This design was run with modified .lib files in place of the original ASAP7 PDK's. Gate delays, capacitances and power were changed (see the excerpt below), so these are not the results of the original ASAP7. The PDK's .lef, .gds and wire RC files are unchanged.

`src/rtl/filter_mem_bank.sv`:
```
// Multi-bank filter-weight store: NoC writes fill per-bank load bitmaps;
// rd_start streams one full DEPTH_F x DEPTH_F filter row-major to the PEs.
//
// Ports:
//   clk, rst_n                      clock, synchronous active-low reset
//   wr_valid/wr_ready               write handshake
//   wr_addr, wr_data                {bank, index} address and weight
//   clr                             clear all load bitmaps (data kept)
//   rd_start, rd_bank               request a stream of one bank
//   out_valid/out_ready             stream handshake
//   out_data, out_idx, out_last     streamed weight, its index, final beat
//   bank_loaded                     per-bank "all entries written" flags
//   addr_err, rd_err                one-cycle error pulses
module filter_mem_bank #(
  parameter int WIDTH_DATA = 8,
  parameter int WIDTH_ADDR = 12,
  parameter int DEPTH_F    = 5,
  parameter int NUM_BANKS  = 4,
  localparam int N      = DEPTH_F * DEPTH_F,
  localparam int IDX_W  = $clog2(N),
  localparam int BANK_W = (NUM_BANKS > 1) ? $clog2(NUM_BANKS) : 1
) (
  input  logic                  clk,
  input  logic                  rst_n,
  input  logic                  wr_valid,
  output logic                  wr_ready,
  input  logic [WIDTH_ADDR-1:0] wr_addr,
  input  logic [WIDTH_DATA-1:0] wr_data,
  input  logic                  clr,
  input  logic                  rd_start,
  input  logic [BANK_W-1:0]     rd_bank,
  output logic                  out_valid,
  input  logic                  out_ready,
  output logic [WIDTH_DATA-1:0] out_data,
  output logic [IDX_W-1:0]      out_idx,
  output logic                  out_last,
  output logic [NUM_BANKS-1:0]  bank_loaded,
  output logic                  addr_err,
  output logic                  rd_err
);

  localparam int BF_W = WIDTH_ADDR - IDX_W;

  typedef enum logic {
    IDLE,
    STREAM
  } state_t;

  state_t state_q, state_d;

  logic [IDX_W-1:0]  idx_q, idx_d;
  logic [BANK_W-1:0] bank_q, bank_d;
  logic              rd_err_d;

  logic [WIDTH_DATA-1:0] mem [NUM_BANKS][N];
  logic [NUM_BANKS-1:0][N-1:0] bitmap;

  logic [IDX_W-1:0]  wr_idx;
  logic [BF_W-1:0]   wr_bf;
  logic [BANK_W-1:0] wr_bsel;
  logic              wr_ok;
  logic              wr_fire;
  logic              rd_ok;

  assign wr_idx  = wr_addr[IDX_W-1:0];
  assign wr_bf   = wr_addr[WIDTH_ADDR-1:IDX_W];
  assign wr_bsel = wr_bf[BANK_W-1:0];

  // Full-width bank compare: nonzero upper bits make the address invalid.
  assign wr_ok = ({1'b0, wr_idx} < (IDX_W+1)'(N)) &&
                 (wr_bf < BF_W'(NUM_BANKS));

  // The bank being streamed is frozen so the stream sees stable data.
  assign wr_ready = rst_n &&
                    !(state_q == STREAM && wr_bf == BF_W'(bank_q));

  assign wr_fire = wr_valid && wr_ready;

  always_comb begin
    for (int b = 0; b < NUM_BANKS; b++) begin
      bank_loaded[b] = &bitmap[b];
    end
  end

  assign rd_ok = ({1'b0, rd_bank} < (BANK_W+1)'(NUM_BANKS)) &&
                 bank_loaded[rd_bank];

  always_ff @(posedge clk) begin
    if (!rst_n) begin
      for (int b = 0; b < NUM_BANKS; b++) begin
        for (int i = 0; i < N; i++) begin
          mem[b][i] <= '0;
        end
      end
      bitmap   <= '0;
      addr_err <= 1'b0;
    end else begin
      addr_err <= wr_fire && !wr_ok;
      if (clr) begin
        bitmap <= '0;
      end
      // Placed after clr so a coincident write keeps its bit.
      if (wr_fire && wr_ok) begin
        mem[wr_bsel][wr_idx]    <= wr_data;
        bitmap[wr_bsel][wr_idx] <= 1'b1;
      end
    end
  end

  always_ff @(posedge clk) begin
    if (!rst_n) begin
      state_q <= IDLE;
      idx_q   <= '0;
      bank_q  <= '0;
      rd_err  <= 1'b0;
    end else begin
      state_q <= state_d;
      idx_q   <= idx_d;
      bank_q  <= bank_d;
      rd_err  <= rd_err_d;
    end
  end

  always_comb begin
    state_d  = state_q;
    idx_d    = idx_q;
    bank_d   = bank_q;
    rd_err_d = 1'b0;
    unique case (state_q)
      IDLE: begin
        if (rd_start) begin
          if (rd_ok) begin
            state_d = STREAM;
            bank_d  = rd_bank;
            idx_d   = '0;
          end else begin
            rd_err_d = 1'b1;
          end
        end
      end
      STREAM: begin
        if (out_ready) begin
          if (idx_q == IDX_W'(N-1)) begin
            state_d = IDLE;
          end else begin
            idx_d = idx_q + IDX_W'(1);
          end
        end
      end
      default: state_d = IDLE;
    endcase
  end

  assign out_valid = (state_q == STREAM);
  assign out_data  = mem[bank_q][idx_q];
  assign out_idx   = idx_q;
  assign out_last  = out_valid && (idx_q == IDX_W'(N-1));

endmodule
```
`config.mk`:
```
export PLATFORM = asap7
export DESIGN_NAME = filter_mem_bank
export DESIGN_NICKNAME = d
export VERILOG_FILES = /design/src/rtl/filter_mem_bank.sv
export SDC_FILE = /design/constraint.sdc
export NUM_CORES = 1
export LEC_CHECK = 0
export CAP_MARGIN = 20
export CORE_ASPECT_RATIO = 1.2
export CORE_MARGIN = 2
export CORE_UTILIZATION = 30
export CORNER = WC
export DETAILED_ROUTE_END_ITERATION = 16
export DONT_BUFFER_PORTS = 1
export SLEW_MARGIN = 10
export SYNTH_ARGS = -nofsm -noshare
export SYNTH_HDL_FRONTEND = slang
export SYNTH_SLANG_ARGS = --single-unit
export WC_NLDM_LIB_FILES = /design/modified/asap7sc7p5t_AO_RVT_SS_nldm_211120.lib /design/modified/asap7sc7p5t_INVBUF_RVT_SS_nldm_220122.lib /design/modified/asap7sc7p5t_OA_RVT_SS_nldm_211120.lib /design/modified/asap7sc7p5t_SIMPLE_RVT_SS_nldm_211120.lib /design/modified/asap7sc7p5t_SEQ_RVT_SS_nldm_220123.lib
```
`constraint.sdc`:
```
# times in ps, capacitances in fF
create_clock -name clk -period 770 [get_ports clk]
set_clock_uncertainty 10 [all_clocks]
set_input_delay 77 -clock clk [delete_from_list [all_inputs] [get_ports clk]]
set_output_delay 77 -clock clk [all_outputs]
set_load 2 [all_outputs]
```
`asap7_excerpts/config.mk`:
```
# Some lines of asap7/config.mk
# A value set with ?= is a default, which the design's own settings replace.
export DONT_USE_CELLS          = *x1p*_ASAP7* *xp*_ASAP7*
export DONT_USE_CELLS          += SDF* ICG*
export IO_PLACER_H             ?= M4
export IO_PLACER_V             ?= M5
export MIN_ROUTING_LAYER       ?= M2
export MIN_CLK_ROUTING_LAYER   ?= M4
export MAX_ROUTING_LAYER       ?= M7
```
`asap7_excerpts/tech.lef`:
```
# Some lines of asap7/lef/asap7_tech_1x_201209.lef
LAYER M1
  TYPE ROUTING ;
  DIRECTION VERTICAL ;
  PITCH 0.036 ;
  WIDTH 0.018 ;
END M1
LAYER M2
  TYPE ROUTING ;
  DIRECTION HORIZONTAL ;
  WIDTH 0.018 ;
  PITCH 0.045 0.036 ;
END M2
LAYER M3
  TYPE ROUTING ;
  DIRECTION VERTICAL ;
  PITCH 0.036 ;
  WIDTH 0.018 ;
END M3
LAYER M4
  TYPE ROUTING ;
  DIRECTION HORIZONTAL ;
  PITCH 0.048 ;
  WIDTH 0.024 ;
END M4
LAYER M5
  TYPE ROUTING ;
  DIRECTION VERTICAL ;
  PITCH 0.048 ;
  WIDTH 0.024 ;
END M5
LAYER M6
  TYPE ROUTING ;
  DIRECTION HORIZONTAL ;
  PITCH 0.064 ;
  WIDTH 0.032 ;
END M6
LAYER M7
  TYPE ROUTING ;
  DIRECTION VERTICAL ;
  PITCH 0.064 ;
  WIDTH 0.032 ;
  TYPE ROUTING ;
  DIRECTION VERTICAL ;
END M7
# Some lines of asap7/lef/asap7sc7p5t_28_R_1x_220121a.lef
SITE asap7sc7p5t
  CLASS CORE ;
  SIZE 0.054 BY 0.270 ;
END asap7sc7p5t
```
`asap7_excerpts/setRC.tcl`:
```
# Some lines of asap7/setRC.tcl
# Resistance in kohm and capacitance in fF, per um of wire. Final timing uses extracted values instead.
set_layer_rc -layer M2 -resistance 4.62311E-02 -capacitance 1.84542E-01
set_layer_rc -layer M3 -resistance 3.63251E-02 -capacitance 1.53955E-01
set_layer_rc -layer M4 -resistance 2.03083E-02 -capacitance 1.89434E-01
set_layer_rc -layer M5 -resistance 1.93005E-02 -capacitance 1.71593E-01
set_layer_rc -layer M6 -resistance 1.18619E-02 -capacitance 1.76146E-01
set_layer_rc -layer M7 -resistance 1.25311E-02 -capacitance 1.47030E-01
set_wire_rc -signal -resistance 3.23151E-02 -capacitance 1.73323E-01
set_wire_rc -clock -resistance 5.13971E-02 -capacitance 1.44549E-01
```
`asap7_excerpts/modified/cells.lib`:
```
/* Modified .lib (not the original ASAP7 values) */
/* Excerpt of the modified library that the flow read. It holds, for a selection of cell families,
   the type with the most total area after synthesis of run 1. Some cells of the worst setup path
   after synthesis of run 1 are included. Some of that path's arcs have their delay table, with only
   the index points near the path's slews and loads. Of an arc's conditions, only those that set its
   delay on the path are kept. Further tables are examples, with their first few index points only.
   All files have the units and conditions of the first. Other cells, attributes and tables are
   omitted. */
/* /design/modified/asap7sc7p5t_AO_RVT_SS_nldm_211120.lib (modified) */
library (asap7sc7p5t_AO_RVT_SS_nldm_211120) {
  delay_model : table_lookup;
  capacitive_load_unit (1,ff);
  leakage_power_unit : "1pW";
  time_unit : "1ps";
  voltage_unit : "1V";
  nom_voltage : 0.63;
  lu_table_template (delay_template_7x7_x1) {
    variable_1 : input_net_transition;
    variable_2 : total_output_net_capacitance;
  }
  power_lut_template (power_template_7x7_x1) {
    variable_1 : input_transition_time;
    variable_2 : total_output_net_capacitance;
  }
  cell (AO21x1_ASAP7_75t_R) {
    area : 0.08748;
    leakage_power () {
      value : 718.006;
    }
    pin (Y) {
      direction : output;
      function : "(A1 * A2) + (B)";
      internal_power () {
        related_pin : "B";
        when : "(!A1 * !A2)";
        rise_power (power_template_7x7_x1) {
          index_1 ("5, 10");
          index_2 ("0.72, 1.44, 2.88");
          values ( \
            "0.0536688, 0.0554294, 0.0567749", \
            "0.0521142, 0.0539429, 0.0554156" \
          );
        }
      }
    }
    pin (A1) {
      direction : input;
      capacitance : 0.45791;
    }
    pin (A2) {
      direction : input;
      capacitance : 0.470144;
    }
    pin (B) {
      direction : input;
      capacitance : 0.470935;
    }
  }
  cell (AO32x1_ASAP7_75t_R) {
    area : 0.11664;
    pin (Y) {
      direction : output;
      function : "(A1 * A2 * A3) + (B1 * B2)";
      timing () {
        related_pin : "A3";
        timing_sense : positive_unate;
        timing_type : combinational;
        when : "(A1 * A2 * B1 * !B2)";
        cell_fall (delay_template_7x7_x1) {
          index_1 ("10, 20, 40, 80");
          index_2 ("0.72, 1.44");
          values ( \
            "46.865, 52.276", \
            "49.4492, 54.8464", \
            "54.5741, 59.9777", \
            "64.0641, 69.5844" \
          );
        }
      }
    }
    pin (A1) {
      direction : input;
      capacitance : 0.41561;
    }
    pin (A2) {
      direction : input;
      capacitance : 0.34074;
    }
    pin (A3) {
      direction : input;
      capacitance : 0.383727;
    }
    pin (B1) {
      direction : input;
      capacitance : 0.369699;
    }
    pin (B2) {
      direction : input;
      capacitance : 0.332054;
    }
  }
}
/* /design/modified/asap7sc7p5t_INVBUF_RVT_SS_nldm_220122.lib (modified) */
library (asap7sc7p5t_INVBUF_RVT_SS_nldm_211120) {
  lu_table_template (delay_template_7x7_x1) {
    variable_1 : input_net_transition;
    variable_2 : total_output_net_capacitance;
  }
  cell (BUFx2_ASAP7_75t_R) {
    area : 0.0729;
    leakage_power () {
      value : 942.95;
    }
    pin (Y) {
      direction : output;
      function : "A";
      timing () {
        related_pin : "A";
        timing_sense : positive_unate;
        timing_type : combinational;
        cell_fall (delay_template_7x7_x1) {
          index_1 ("20, 40, 80");
          index_2 ("2.88, 5.76");
          values ( \
            "40.2395, 48.6927", \
            "47.7707, 56.1903", \
            "59.9746, 68.7182" \
          );
        }
      }
    }
    pin (A) {
      direction : input;
      capacitance : 0.430525;
    }
  }
  cell (BUFx3_ASAP7_75t_R) {
    area : 0.08748;
    pin (Y) {
      direction : output;
      function : "A";
      timing () {
        related_pin : "A";
        timing_sense : positive_unate;
        timing_type : combinational;
        cell_fall (delay_template_7x7_x1) {
          index_1 ("20, 40, 80");
          index_2 ("1.44, 2.88, 5.76, 11.52");
          values ( \
            "32.1924, 35.8196, 41.8695, 52.5703", \
            "39.6319, 43.2315, 49.3042, 60.0006", \
            "50.9683, 54.913, 61.2516, 72.1869" \
          );
        }
      }
    }
    pin (A) {
      direction : input;
      capacitance : 0.499551;
    }
  }
  cell (INVx1_ASAP7_75t_R) {
    area : 0.04374;
    leakage_power () {
      value : 431.366;
    }
    pin (Y) {
      direction : output;
      function : "!A";
      timing () {
        related_pin : "A";
        timing_sense : negative_unate;
        timing_type : combinational;
        cell_rise (delay_template_7x7_x1) {
          index_1 ("5, 10");
          index_2 ("0.72, 1.44, 2.88");
          values ( \
            "10.8303, 15.9394, 26.0278", \
            "12.759, 17.9034, 28.0033" \
          );
        }
      }
    }
    pin (A) {
      direction : input;
      capacitance : 0.584554;
    }
  }
}
/* /design/modified/asap7sc7p5t_OA_RVT_SS_nldm_211120.lib (modified) */
library (asap7sc7p5t_OA_RVT_SS_nldm_211120) {
  lu_table_template (delay_template_7x7_x1) {
    variable_1 : input_net_transition;
    variable_2 : total_output_net_capacitance;
  }
  cell (OA211x2_ASAP7_75t_R) {
    area : 0.11664;
    leakage_power () {
      value : 1369.28;
    }
    pin (Y) {
      direction : output;
      function : "(A1 * B * C) + (A2 * B * C)";
      timing () {
        related_pin : "C";
        timing_sense : positive_unate;
        timing_type : combinational;
        when : "(A1 * A2 * B)";
        cell_fall (delay_template_7x7_x1) {
          index_1 ("20, 40");
          index_2 ("1.44, 2.88");
          values ( \
            "72.9095, 80.523", \
            "81.8911, 89.4618" \
          );
        }
      }
    }
    pin (A1) {
      direction : input;
      capacitance : 0.407266;
    }
    pin (A2) {
      direction : input;
      capacitance : 0.433263;
    }
    pin (B) {
      direction : input;
      capacitance : 0.328448;
    }
    pin (C) {
      direction : input;
      capacitance : 0.33764;
    }
  }
  cell (OA21x2_ASAP7_75t_R) {
    area : 0.10206;
    pin (Y) {
      direction : output;
      function : "(A1 * B) + (A2 * B)";
      timing () {
        related_pin : "A2";
        timing_sense : positive_unate;
        timing_type : combinational;
        cell_fall (delay_template_7x7_x1) {
          index_1 ("20, 40, 80");
          index_2 ("1.44, 2.88, 5.76");
          values ( \
            "48.6991, 55.1111, 65.6173", \
            "56.2035, 62.5834, 72.7994", \
            "68.7637, 75.3832, 86.1939" \
          );
        }
      }
    }
    pin (A1) {
      direction : input;
      capacitance : 0.461705;
    }
    pin (A2) {
      direction : input;
      capacitance : 0.488632;
    }
    pin (B) {
      direction : input;
      capacitance : 0.478447;
    }
  }
}
/* /design/modified/asap7sc7p5t_SIMPLE_RVT_SS_nldm_211120.lib (modified) */
library (asap7sc7p5t_SIMPLE_RVT_SS_nldm_211120) {
  lu_table_template (delay_template_7x7_x1) {
    variable_1 : input_net_transition;
    variable_2 : total_output_net_capacitance;
  }
  power_lut_template (power_template_7x7_x1) {
    variable_1 : input_transition_time;
    variable_2 : total_output_net_capacitance;
  }
  cell (AND3x1_ASAP7_75t_R) {
    area : 0.08748;
    leakage_power () {
      value : 753.9;
    }
    pin (Y) {
      direction : output;
      function : "(A * B * C)";
      timing () {
        related_pin : "A";
        timing_sense : positive_unate;
        timing_type : combinational;
        cell_rise (delay_template_7x7_x1) {
          index_1 ("5, 10");
          index_2 ("0.72, 1.44");
          values ( \
            "28.8031, 34.0428", \
            "29.8903, 35.0991" \
          );
        }
      }
      internal_power () {
        related_pin : "C";
        rise_power (power_template_7x7_x1) {
          index_1 ("5, 10, 20");
          index_2 ("0.72, 1.44");
          values ( \
            "0.080771, 0.0837725", \
            "0.0788434, 0.0817782", \
            "0.0761583, 0.0789073" \
          );
        }
      }
    }
    pin (A) {
      direction : input;
      capacitance : 0.471854;
    }
    pin (B) {
      direction : input;
      capacitance : 0.439574;
    }
    pin (C) {
      direction : input;
      capacitance : 0.438895;
    }
  }
  cell (NAND2x1_ASAP7_75t_R) {
    area : 0.08748;
    leakage_power () {
      value : 540.547;
    }
    pin (Y) {
      direction : output;
      function : "(!A) + (!B)";
      timing () {
        related_pin : "A";
        timing_sense : negative_unate;
        timing_type : combinational;
        cell_rise (delay_template_7x7_x1) {
          index_1 ("5, 10, 20");
          index_2 ("0.72, 1.44");
          values ( \
            "10.5673, 13.9181", \
            "11.7281, 15.1076", \
            "14.2255, 17.5846" \
          );
        }
      }
    }
    pin (A) {
      direction : input;
      capacitance : 0.73067;
    }
    pin (B) {
      direction : input;
      capacitance : 0.730311;
    }
  }
  cell (NOR2x1_ASAP7_75t_R) {
    area : 0.08748;
    leakage_power () {
      value : 1136.13;
    }
    pin (Y) {
      direction : output;
      function : "(!A * !B)";
      timing () {
        related_pin : "A";
        timing_sense : negative_unate;
        timing_type : combinational;
        cell_rise (delay_template_7x7_x1) {
          index_1 ("5, 10, 20");
          index_2 ("0.72, 1.44");
          values ( \
            "13.6658, 18.2229", \
            "15.2653, 19.8562", \
            "18.0342, 22.6594" \
          );
        }
      }
    }
    pin (A) {
      direction : input;
      capacitance : 0.930803;
    }
    pin (B) {
      direction : input;
      capacitance : 0.946097;
    }
  }
  cell (OR3x1_ASAP7_75t_R) {
    area : 0.08748;
    leakage_power () {
      value : 648.94;
    }
    pin (Y) {
      direction : output;
      function : "(A) + (B) + (C)";
    }
    pin (A) {
      direction : input;
      capacitance : 0.510736;
    }
    pin (B) {
      direction : input;
      capacitance : 0.47514;
    }
    pin (C) {
      direction : input;
      capacitance : 0.475624;
    }
  }
  cell (OR4x1_ASAP7_75t_R) {
    area : 0.10206;
    pin (Y) {
      direction : output;
      function : "(A) + (B) + (C) + (D)";
      timing () {
        related_pin : "B";
        timing_sense : positive_unate;
        timing_type : combinational;
        cell_fall (delay_template_7x7_x1) {
          index_1 ("10, 20, 40");
          index_2 ("0.72, 1.44, 2.88, 5.76");
          values ( \
            "61.5398, 68.6798, 80.0819, 98.9783", \
            "63.5581, 70.7044, 82.1046, 100.995", \
            "68.0783, 75.211, 86.6385, 105.554" \
          );
        }
      }
    }
    pin (A) {
      direction : input;
      capacitance : 0.515209;
    }
    pin (B) {
      direction : input;
      capacitance : 0.474188;
    }
    pin (C) {
      direction : input;
      capacitance : 0.470443;
    }
    pin (D) {
      direction : input;
      capacitance : 0.4882;
    }
  }
  cell (XNOR2x2_ASAP7_75t_R) {
    area : 0.16038;
    leakage_power () {
      value : 2361.57;
    }
    pin (Y) {
      direction : output;
      function : "(A * B) + (!A * !B)";
      timing () {
        related_pin : "A";
        timing_sense : positive_unate;
        timing_type : combinational;
        when : "B";
        cell_rise (delay_template_7x7_x1) {
          index_1 ("5, 10, 20");
          index_2 ("1.44, 2.88");
          values ( \
            "25.4585, 30.1568", \
            "26.515, 31.215", \
            "28.5974, 33.2888" \
          );
        }
      }
    }
    pin (A) {
      direction : input;
      capacitance : 0.766862;
    }
    pin (B) {
      direction : input;
      capacitance : 0.729972;
    }
  }
}
/* /design/modified/asap7sc7p5t_SEQ_RVT_SS_nldm_220123.lib (modified) */
library (asap7sc7p5t_SEQ_RVT_SS_nldm_220123) {
  lu_table_template (delay_template_7x7) {
    variable_1 : input_net_transition;
    variable_2 : total_output_net_capacitance;
  }
  power_lut_template (passive_power_template_7x1) {
    variable_1 : input_transition_time;
  }
  cell (DFFHQNx1_ASAP7_75t_R) {
    area : 0.2916;
    leakage_power () {
      value : 1825.98;
    }
    pin (QN) {
      direction : output;
      function : "IQN";
      timing () {
        related_pin : "CLK";
        timing_sense : non_unate;
        timing_type : rising_edge;
        cell_fall (delay_template_7x7) {
          index_1 ("5, 10");
          index_2 ("1.44, 2.88");
          values ( \
            "72.6164, 84.9096", \
            "74.3165, 86.622" \
          );
        }
      }
    }
    pin (CLK) {
      direction : input;
      capacitance : 0.437705;
      internal_power () {
        when : "(!D * !QN)";
        fall_power (passive_power_template_7x1) {
          index_1 ("5, 10, 20");
          values ( \
            "0.28432, 0.282995, 0.280414" \
          );
        }
      }
    }
    pin (D) {
      direction : input;
      capacitance : 0.514231;
    }
    ff (IQN,IQNN) {
      clocked_on : "CLK";
      next_state : "!D";
    }
  }
}
```
(results with the modified .lib)
The excerpt's cells in the synthesized netlist of run 1
{"lib_cell": "DFFHQNx1", "n": 912, "total_area_um2": 265.939}
{"lib_cell": "AO21x1", "n": 870, "total_area_um2": 76.108}
{"lib_cell": "AND3x1", "n": 856, "total_area_um2": 74.883}
{"lib_cell": "OA211x2", "n": 360, "total_area_um2": 41.990}
{"lib_cell": "NAND2x1", "n": 442, "total_area_um2": 38.666}
{"lib_cell": "INVx1", "n": 825, "total_area_um2": 36.086}
{"lib_cell": "BUFx2", "n": 382, "total_area_um2": 27.848}
{"lib_cell": "OA21x2", "n": 222, "total_area_um2": 22.657}
{"lib_cell": "NOR2x1", "n": 155, "total_area_um2": 13.559}
{"lib_cell": "OR3x1", "n": 85, "total_area_um2": 7.436}
{"lib_cell": "OR4x1", "n": 64, "total_area_um2": 6.532}
{"lib_cell": "BUFx3", "n": 38, "total_area_um2": 3.324}
{"lib_cell": "AO32x1", "n": 24, "total_area_um2": 2.799}
{"lib_cell": "XNOR2x2", "n": 2, "total_area_um2": 0.321}
{"lib_cell": "other types (18)", "n": 171, "total_area_um2": 20.470}
{"lib_cell": "all cells", "n": 5408, "total_area_um2": 638.619}

Slew, load and delay along the worst setup path after synthesis of run 1
Ideal clock, no wire load.
{"block": "synth_launch", "kind": "register to output", "launch_clk_at_ps": 0.0}
{"lib_cell": "DFFHQNx1", "pins": "CLK -> QN", "edge_in_out": "rise -> fall", "input_slew_ps": 0.0, "load_cap_fF": 2.78, "arc_delay_ps": 82.3, "t_out_ps": 82.3}
{"lib_cell": "BUFx4f", "pins": "A -> Y", "edge_in_out": "fall -> fall", "input_slew_ps": 50.7, "load_cap_fF": 5.49, "arc_delay_ps": 48.6, "t_out_ps": 130.9}
{"lib_cell": "BUFx3", "pins": "A -> Y", "edge_in_out": "fall -> fall", "input_slew_ps": 23.6, "load_cap_fF": 3.88, "arc_delay_ps": 39.2, "t_out_ps": 170.2}
{"lib_cell": "BUFx2", "pins": "A -> Y", "edge_in_out": "fall -> fall", "input_slew_ps": 22.0, "load_cap_fF": 5.62, "arc_delay_ps": 49.0, "t_out_ps": 219.2}
{"lib_cell": "OA211x2", "pins": "C -> Y", "edge_in_out": "fall -> fall", "input_slew_ps": 37.3, "load_cap_fF": 0.49, "arc_delay_ps": 75.7, "t_out_ps": 294.9}
{"lib_cell": "OA21x2", "pins": "A2 -> Y", "edge_in_out": "fall -> fall", "input_slew_ps": 23.7, "load_cap_fF": 0.47, "arc_delay_ps": 45.8, "t_out_ps": 340.7}
{"lib_cell": "OR4x1", "pins": "B -> Y", "edge_in_out": "fall -> fall", "input_slew_ps": 15.9, "load_cap_fF": 0.38, "arc_delay_ps": 59.4, "t_out_ps": 400.0}
{"lib_cell": "AO32x1", "pins": "A3 -> Y", "edge_in_out": "fall -> fall", "input_slew_ps": 21.3, "load_cap_fF": 0.47, "arc_delay_ps": 47.9, "t_out_ps": 448.0}
{"lib_cell": "OR4x1", "pins": "B -> Y", "edge_in_out": "fall -> fall", "input_slew_ps": 16.6, "load_cap_fF": 2.00, "arc_delay_ps": 74.5, "t_out_ps": 522.4}
{"block": "synth_capture", "arrival_ps": 522.4, "t_required_ps": 683.0, "setup_slack_ps": 160.6}

(results with the modified .lib)
==> flow_summary.toml, run 1 <==
[worst_setup_path]
crit_path_end_kind = "output port"
cp.required_ps = 683
path_cells = "BUFx6f -> BUFx16f -> OA211x2 -> OR3x1 -> AND3x1 -> OR4x1 -> AO32x1 -> OR3x2"
cp_max_fo = 60
slowest_stage = "DFFHQNx3"
path_delay_family = "simple AND/OR/NAND/NOR gates"
slowest_delay_ps = 110
worstSetupPathType = "reg2out"
cp.buffers_inverters = 2
critPathLaunchType = "flop"
cp.arrival_ps = 771
rrSetupSlack_ps = 120

[clock_tree]
cts_max_level = 2
cts.clk_slew.worst_paths_ps = 23
root_buffer = "BUFx16f"
cts_tree = "done"
cts_buffer_depth = 3
cts_buffers = 55
clkSinkCount = 912
clk_latency_ps = 136

[detailed_routing]
m2Wirelength_um = 6950
wl_um = 19300
drtIter0Drc = 1684
route.detailed.drc = 0
dr.pass1.iters = 5
wl_m3_um = 9480
vias = 48300
detail_route.wl_per_cell_um = 3.37
via_per_inst = 8.44
m4_length_um = 2390
drtAntennaViolNets = 0

[placement]
place_congestion = 0.596
post-place-ws_ps = 28.8
hpwl_um = 12200
placed_area_um2 = 631
port-buffer-count = 0

[sta]
setup_viol = 8
rsz0062_at_grt = "true"
fin_crit_sh = 1.11
max_freq_ghz = 1.17
tightestPinTransition_ps = 309
layout_setup_ws_ps = -87.9
post-route-min-period_ps = 858
hold_violations = 0
maxSlewViolCount = 0
slew_headroom = 0.0346

[logic_synthesis]
synth_warnings = 1
syn_area_per_cell_um2 = 0.118
yosysSeqAreaShare = 0.416
syn-num-nets = 5436
syn_area_um2 = 639
synth-seq-cells = 912
postSynthCellCount = 5408
ys_types = 32

[cells_and_area]
multi_input_area_um2 = 304
layout_commonest_cell = "DFFHQNx1"
final_cell_mix = "910 x DFFHQNx1, 869 x AO21x1, 853 x AND3x1, 820 x INVx1, 442 x NAND2x1"
seq_area_um2 = 266
design_area_um2 = 674
syn2layout_area_growth_pct = 5.62
nets = 5237
antenna_cells = 0
drive_gt1_frac = 0.191
nFillCells = 9472

[global_route]
track_usage = 0.0876
grt.overflow.total = 0
grt_pass1_vias = 40400
grt_max_degree = 104
grt_pass1_wl_um = 26900

[run_status]
failed_checks = "negative setup slack"
status = "complete, but fails checks"

[run]
maxCapViolCount = 0

[power_and_ir_drop]
peakVddDrop_v = 0.00193
p_leak_nw = 5380
total_power_w = 0.00165
p_per_area_mw_per_mm2 = 2440

[die]
placeableCoreArea_mm2 = 0.00211
die_width_um = 46.1
die_h_um = 54.5
rows = 186
fp.dieArea_mm2 = 0.00252
design.portCount = 50
start_util = 0.302

[hold_path]
hp-class = "in2reg"
cells by family (layout without fill, tap and decap cells):
logic type,Yosys count,count (layout),share of synthesized area
buffers and inverters,1256,1103,0.108
AOI/OAI and AO/OA,1492,1492,0.229
DFF,912,912,0.416
and+or+nand+nor,1746,1746,0.247
xor gates and xnor gates,2,2,0.000502
worst register-to-register path: stages, from the launching register on:
cell	delay, ps
DFFHQNx1	81
XNOR2x2	42
OR3x1	31
AND5x1	98
BUFx3	105
AND2x2	115
NAND2x1	57
AND3x1	38
AO21x1	33
BUFx2	32
worst paths after layout:
kind,from,cells after the start,to
worst max-delay path,flop,8,out_data[1]
worst max register to register,bank_q[1],9,mem[1][168]
worst min register to register,bitmap[83],2,bitmap[83]
worst min-delay path,clr,3,bitmap[12]
registers in the layout, summed over array words and instances (netlist names), named ones only:
| signal | flops |
|---|---|
| bank_q | 2 |
| out_idx | 5 |
| addr_err | 1 |
| out_valid | 1 |
| rd_err | 1 |
| mem | 800 |
| bitmap | 100 |
synth_stat cells, drive strengths merged:
cell type / n / area [µm²]
DFFHQN: 912 / 266
AO21: 870 / 76.1
AND3: 856 / 74.9
INV: 826 / 36.1
NAND2: 442 / 38.7
BUF: 430 / 32.7
OA211: 360 / 42.0
OA21: 222 / 22.7
NOR2: 188 / 18.4
OR3: 85 / 7.44
OR4: 64 / 6.53
AND2: 50 / 5.77
OR2: 34 / 2.97
AO32: 24 / 2.80
AND4: 16 / 1.63
OR5: 9 / 1.05
AO221: 5 / 0.729
OA33: 4 / 0.583
AO222: 2 / 0.350
AO22: 2 / 0.262
AOI21: 2 / 0.233
XNOR2: 2 / 0.321
AND5: 1 / 0.117
NOR3: 1 / 0.160
OA31: 1 / 0.219
cell type report:
type,count,share of cell area
multi-input cells,3240,0.451
flip-flops and latches,912,0.394
inverters,826,0.0538
clock buffers,78,0.0396
repair buffers,174,0.0378
well taps,466,0.0201
clock inverters,25,0.00303
through the flow:
stage                     hold slack, ps  instances  TNS, ps   util
after floorplan                     68.6       5408        0      -
after global placement              82.7       5546        0  0.299
after detailed placement            83.9       5546        0  0.299
after CTS                          0.552       5701     -707  0.317
after global routing                1.47       5721     -723  0.319
final                               12.0       5721     -623  0.319
report_power, final:
| part | switching [W] | internal (W) | total, W | leakage (nW) |
|---|---|---|---|---|
| clock | 0.000394 | 0.000498 | 0.000893 | 310 |
| combinational | 0.0000443 | 0.00000902 | 0.0000571 | 3750 |
| sequential | 0.000000102 | 0.000696 | 0.000698 | 1320 |
what timing repair did:
action,CTS,global route
setup endpoints to repair,8,8
cloned,6,0
setup buffers,13,6
hold buffers,33,5
endpoints found under the hold margin,718,17
pin swaps,37,44
routing by layer:
| layer | track usage | part of all wire | up-vias |
|---|---|---|---|
| M1 | - | - | 17700 |
| M4 | 0.0267 | 0.12 | 237 |
| M7 | 0 | 0 | - |
| M2 | 0.200 | 0.36 | 26900 |
| M5 | 0.0147 | 0.023 | 2 |
| M3 | 0.182 | 0.49 | 3503 |
| M6 | 0 | 0 | 0 |
Note: power is estimated with default switching activity, not from simulation.
==> run 2: changes to the inputs <==
--- a/config.mk
+++ b/config.mk
@@ -6,12 +6,15 @@
 export NUM_CORES = 1
 export LEC_CHECK = 0
 export CAP_MARGIN = 20
+export CELL_PAD_IN_SITES_DETAIL_PLACEMENT = 0
+export CELL_PAD_IN_SITES_GLOBAL_PLACEMENT = 1
 export CORE_ASPECT_RATIO = 1.2
 export CORE_MARGIN = 2
 export CORE_UTILIZATION = 30
 export CORNER = WC
 export DETAILED_ROUTE_END_ITERATION = 16
 export DONT_BUFFER_PORTS = 1
+export PLACE_DENSITY_LB_ADDON = 0.1
 export SLEW_MARGIN = 10
 export SYNTH_ARGS = -nofsm -noshare
 export SYNTH_HDL_FRONTEND = slang
(results with the modified .lib)
==> flow_summary.toml, run 2 (synthesis gave the netlist of run 1 again) <==
[worst_setup_path]
rr_startpoint = "out_idx[0]"
critPathLaunchType = "flop"
crit_path_end_kind = "output port"
cp_max_fo = 13
worstSetupPathType = "reg2out"
worstReg2RegEnd = "out_idx[1]"
cp.required_ps = 683
rrSetupSlack_ps = 96
cp.arrival_ps = 773
r2r_cells = 9

[die]
fp.dieArea_mm2 = 0.00252
die_h_um = 54.5
start_util = 0.302
placeableCoreArea_mm2 = 0.00211
design.portCount = 50
die_width_um = 46.1
rows = 186

[clock_tree]
cts_buffer_depth = 3
cts_max_level = 3
cts_tree = "done"
clk_latency_ps = 136
cts_buffers = 66
root_buffer = "BUFx16f"
cts.clk_slew.worst_paths_ps = 22
clkSinkCount = 912

[sta]
slew_headroom = 0.0813
max_freq_ghz = 1.16
rsz0062_at_grt = "true"
maxSlewViolCount = 0
hold_violations = 0
hold_slack_ps = 11.1
setup_viol = 8
tightestPinTransition_ps = 294
layout_setup_ws_ps = -89.7
fin_setup_tns_ps = -637
fin_crit_sh = 1.12
post-route-min-period_ps = 860

[cells_and_area]
regMostFlops = "mem"
largest_reg_flops = 800
final_cell_mix = "910 x DFFHQNx1, 868 x AO21x1, 851 x AND3x1, 820 x INVx1, 442 x NAND2x1"
nFillCells = 9940
antenna_cells = 0
drive_gt1_frac = 0.202
nets = 5305
layout_commonest_cell = "DFFHQNx1"
syn2layout_area_growth_pct = 8.28

[detailed_routing]
wl_um = 22600
route.detailed.drc = 0
dr.pass1.iters = 5
via_per_inst = 8.37
vias = 48500
detail_route.wl_per_cell_um = 3.91
drtAntennaViolNets = 0
drtIter0Drc = 1279

[run]
maxCapViolCount = 0

[hold_path]
hp-class = "in2reg"
min_to = "mem[2][134]"
hold_start = "wr_data[6]"
min_path_cells = 2

[global_route]
grt_pass1_wl_um = 30200
grt_pass1_vias = 40600
grt_max_degree = 246
grt.overflow.total = 0
track_usage = 0.103

[power_and_ir_drop]
p_leak_nw = 5620
p_per_area_mw_per_mm2 = 2590
peakVddDrop_v = 0.00166
total_power_w = 0.00179

[placement]
hpwl_um = 14000
port-buffer-count = 0
place_congestion = 0.564
post-place-ws_ps = 22.0

[run_status]
status = "complete, but fails checks"
failed_checks = "negative setup slack"
==> run 2: changes by cell type in the layout (fill, tap and decap cells not counted), moves of 2 or more <==
cell and change:
INVx2 -3, BUFx12f +11, INVx4 +2, AND3x2 +2
BUFx8 +2, BUFx4f -2, BUFx4 +10, BUFx16f +8
BUFx3 +29, BUFx2 -2, AND3x1 -2, BUFx24 +20
INVx3 -4
==> run 2: per-layer routing <==
metal | global-route usage | part of all wire | up-vias | wire length, µm
M3 | 0.217 | 0.50 | 2225 | 11300
M1 | - | - | 17800 | -
M2 | 0.241 | 0.41 | 28300 | 9370
M7 | 0 | 0 | - | 0
M4 | 0.0221 | 0.067 | 171 | 1520
M5 | 0.0158 | 0.018 | 0 | 416
M6 | 0 | 0 | 0 | 0
==> run 2: metrics by stage <==
| step | instances | cell area, µm² | util |
|---|---|---|---|
| after floorplan | 5408 | 639 | - |
| after global placement | 5564 | 634 | 0.300 |
| after detailed placement | 5564 | 634 | 0.300 |
| after CTS | 5738 | 679 | 0.321 |
| after global routing | 5790 | 692 | 0.327 |
| final | 5790 | 692 | 0.327 |
==> run 2: final cells by class <==
class                           instances  area [µm²]  share of cell area
Sequential cell                       912         266               0.385
Timing Repair Buffer                  230        36.9              0.0534
Clock inverter                         18        1.53             0.00221
Timing Repair inverter                  1      0.0875            0.000127
Inverter                              826        36.3              0.0525
Clock buffer                           97        32.8              0.0475
Multi-Input combinational cell       3240         304               0.440
Tap cell                              466        13.6              0.0197
==> run 2: how the worst max path moves through the flow <==
| stage | to | slack [ps] | cells past startpoint |
|---|---|---|---|
| final | out_data[3] | -90 | 8 |
| after global routing | out_data[3] | -107 | 10 |
| after CTS | out_data[3] | -109 | 8 |
| after detailed placement | out_data[4] | 22 | 9 |
| after global placement | out_data[5] | 24 | 8 |
| after floorplan | out_data[2] | 161 | 8 |
==> run 2: power by group <==
part	switching (W)	internal, W
Clock	0.000423	0.000609
Sequential	0.0000000795	0.000697
Combinational	0.0000465	0.0000134
Total	0.000470	0.00132
==> run 2: critical path, cell delays in order (launching register included) <==
cell and delay [ps]:
DFFHQNx3 106, BUFx12f 44, BUFx12f 38, BUFx3 50, AO21x1 44, AO221x1 50
OR4x1 86, OA211x2 94, OR4x2 106
==> run 2: what timing repair did <==
action | CTS | global route
gates cloned | 8 | 6
hold buffers | 29 | 7
pin swaps | 27 | 43
hold endpoints to repair | 772 | 44
endpoints found under the setup margin | 8 | 8
setup buffers | 23 | 21
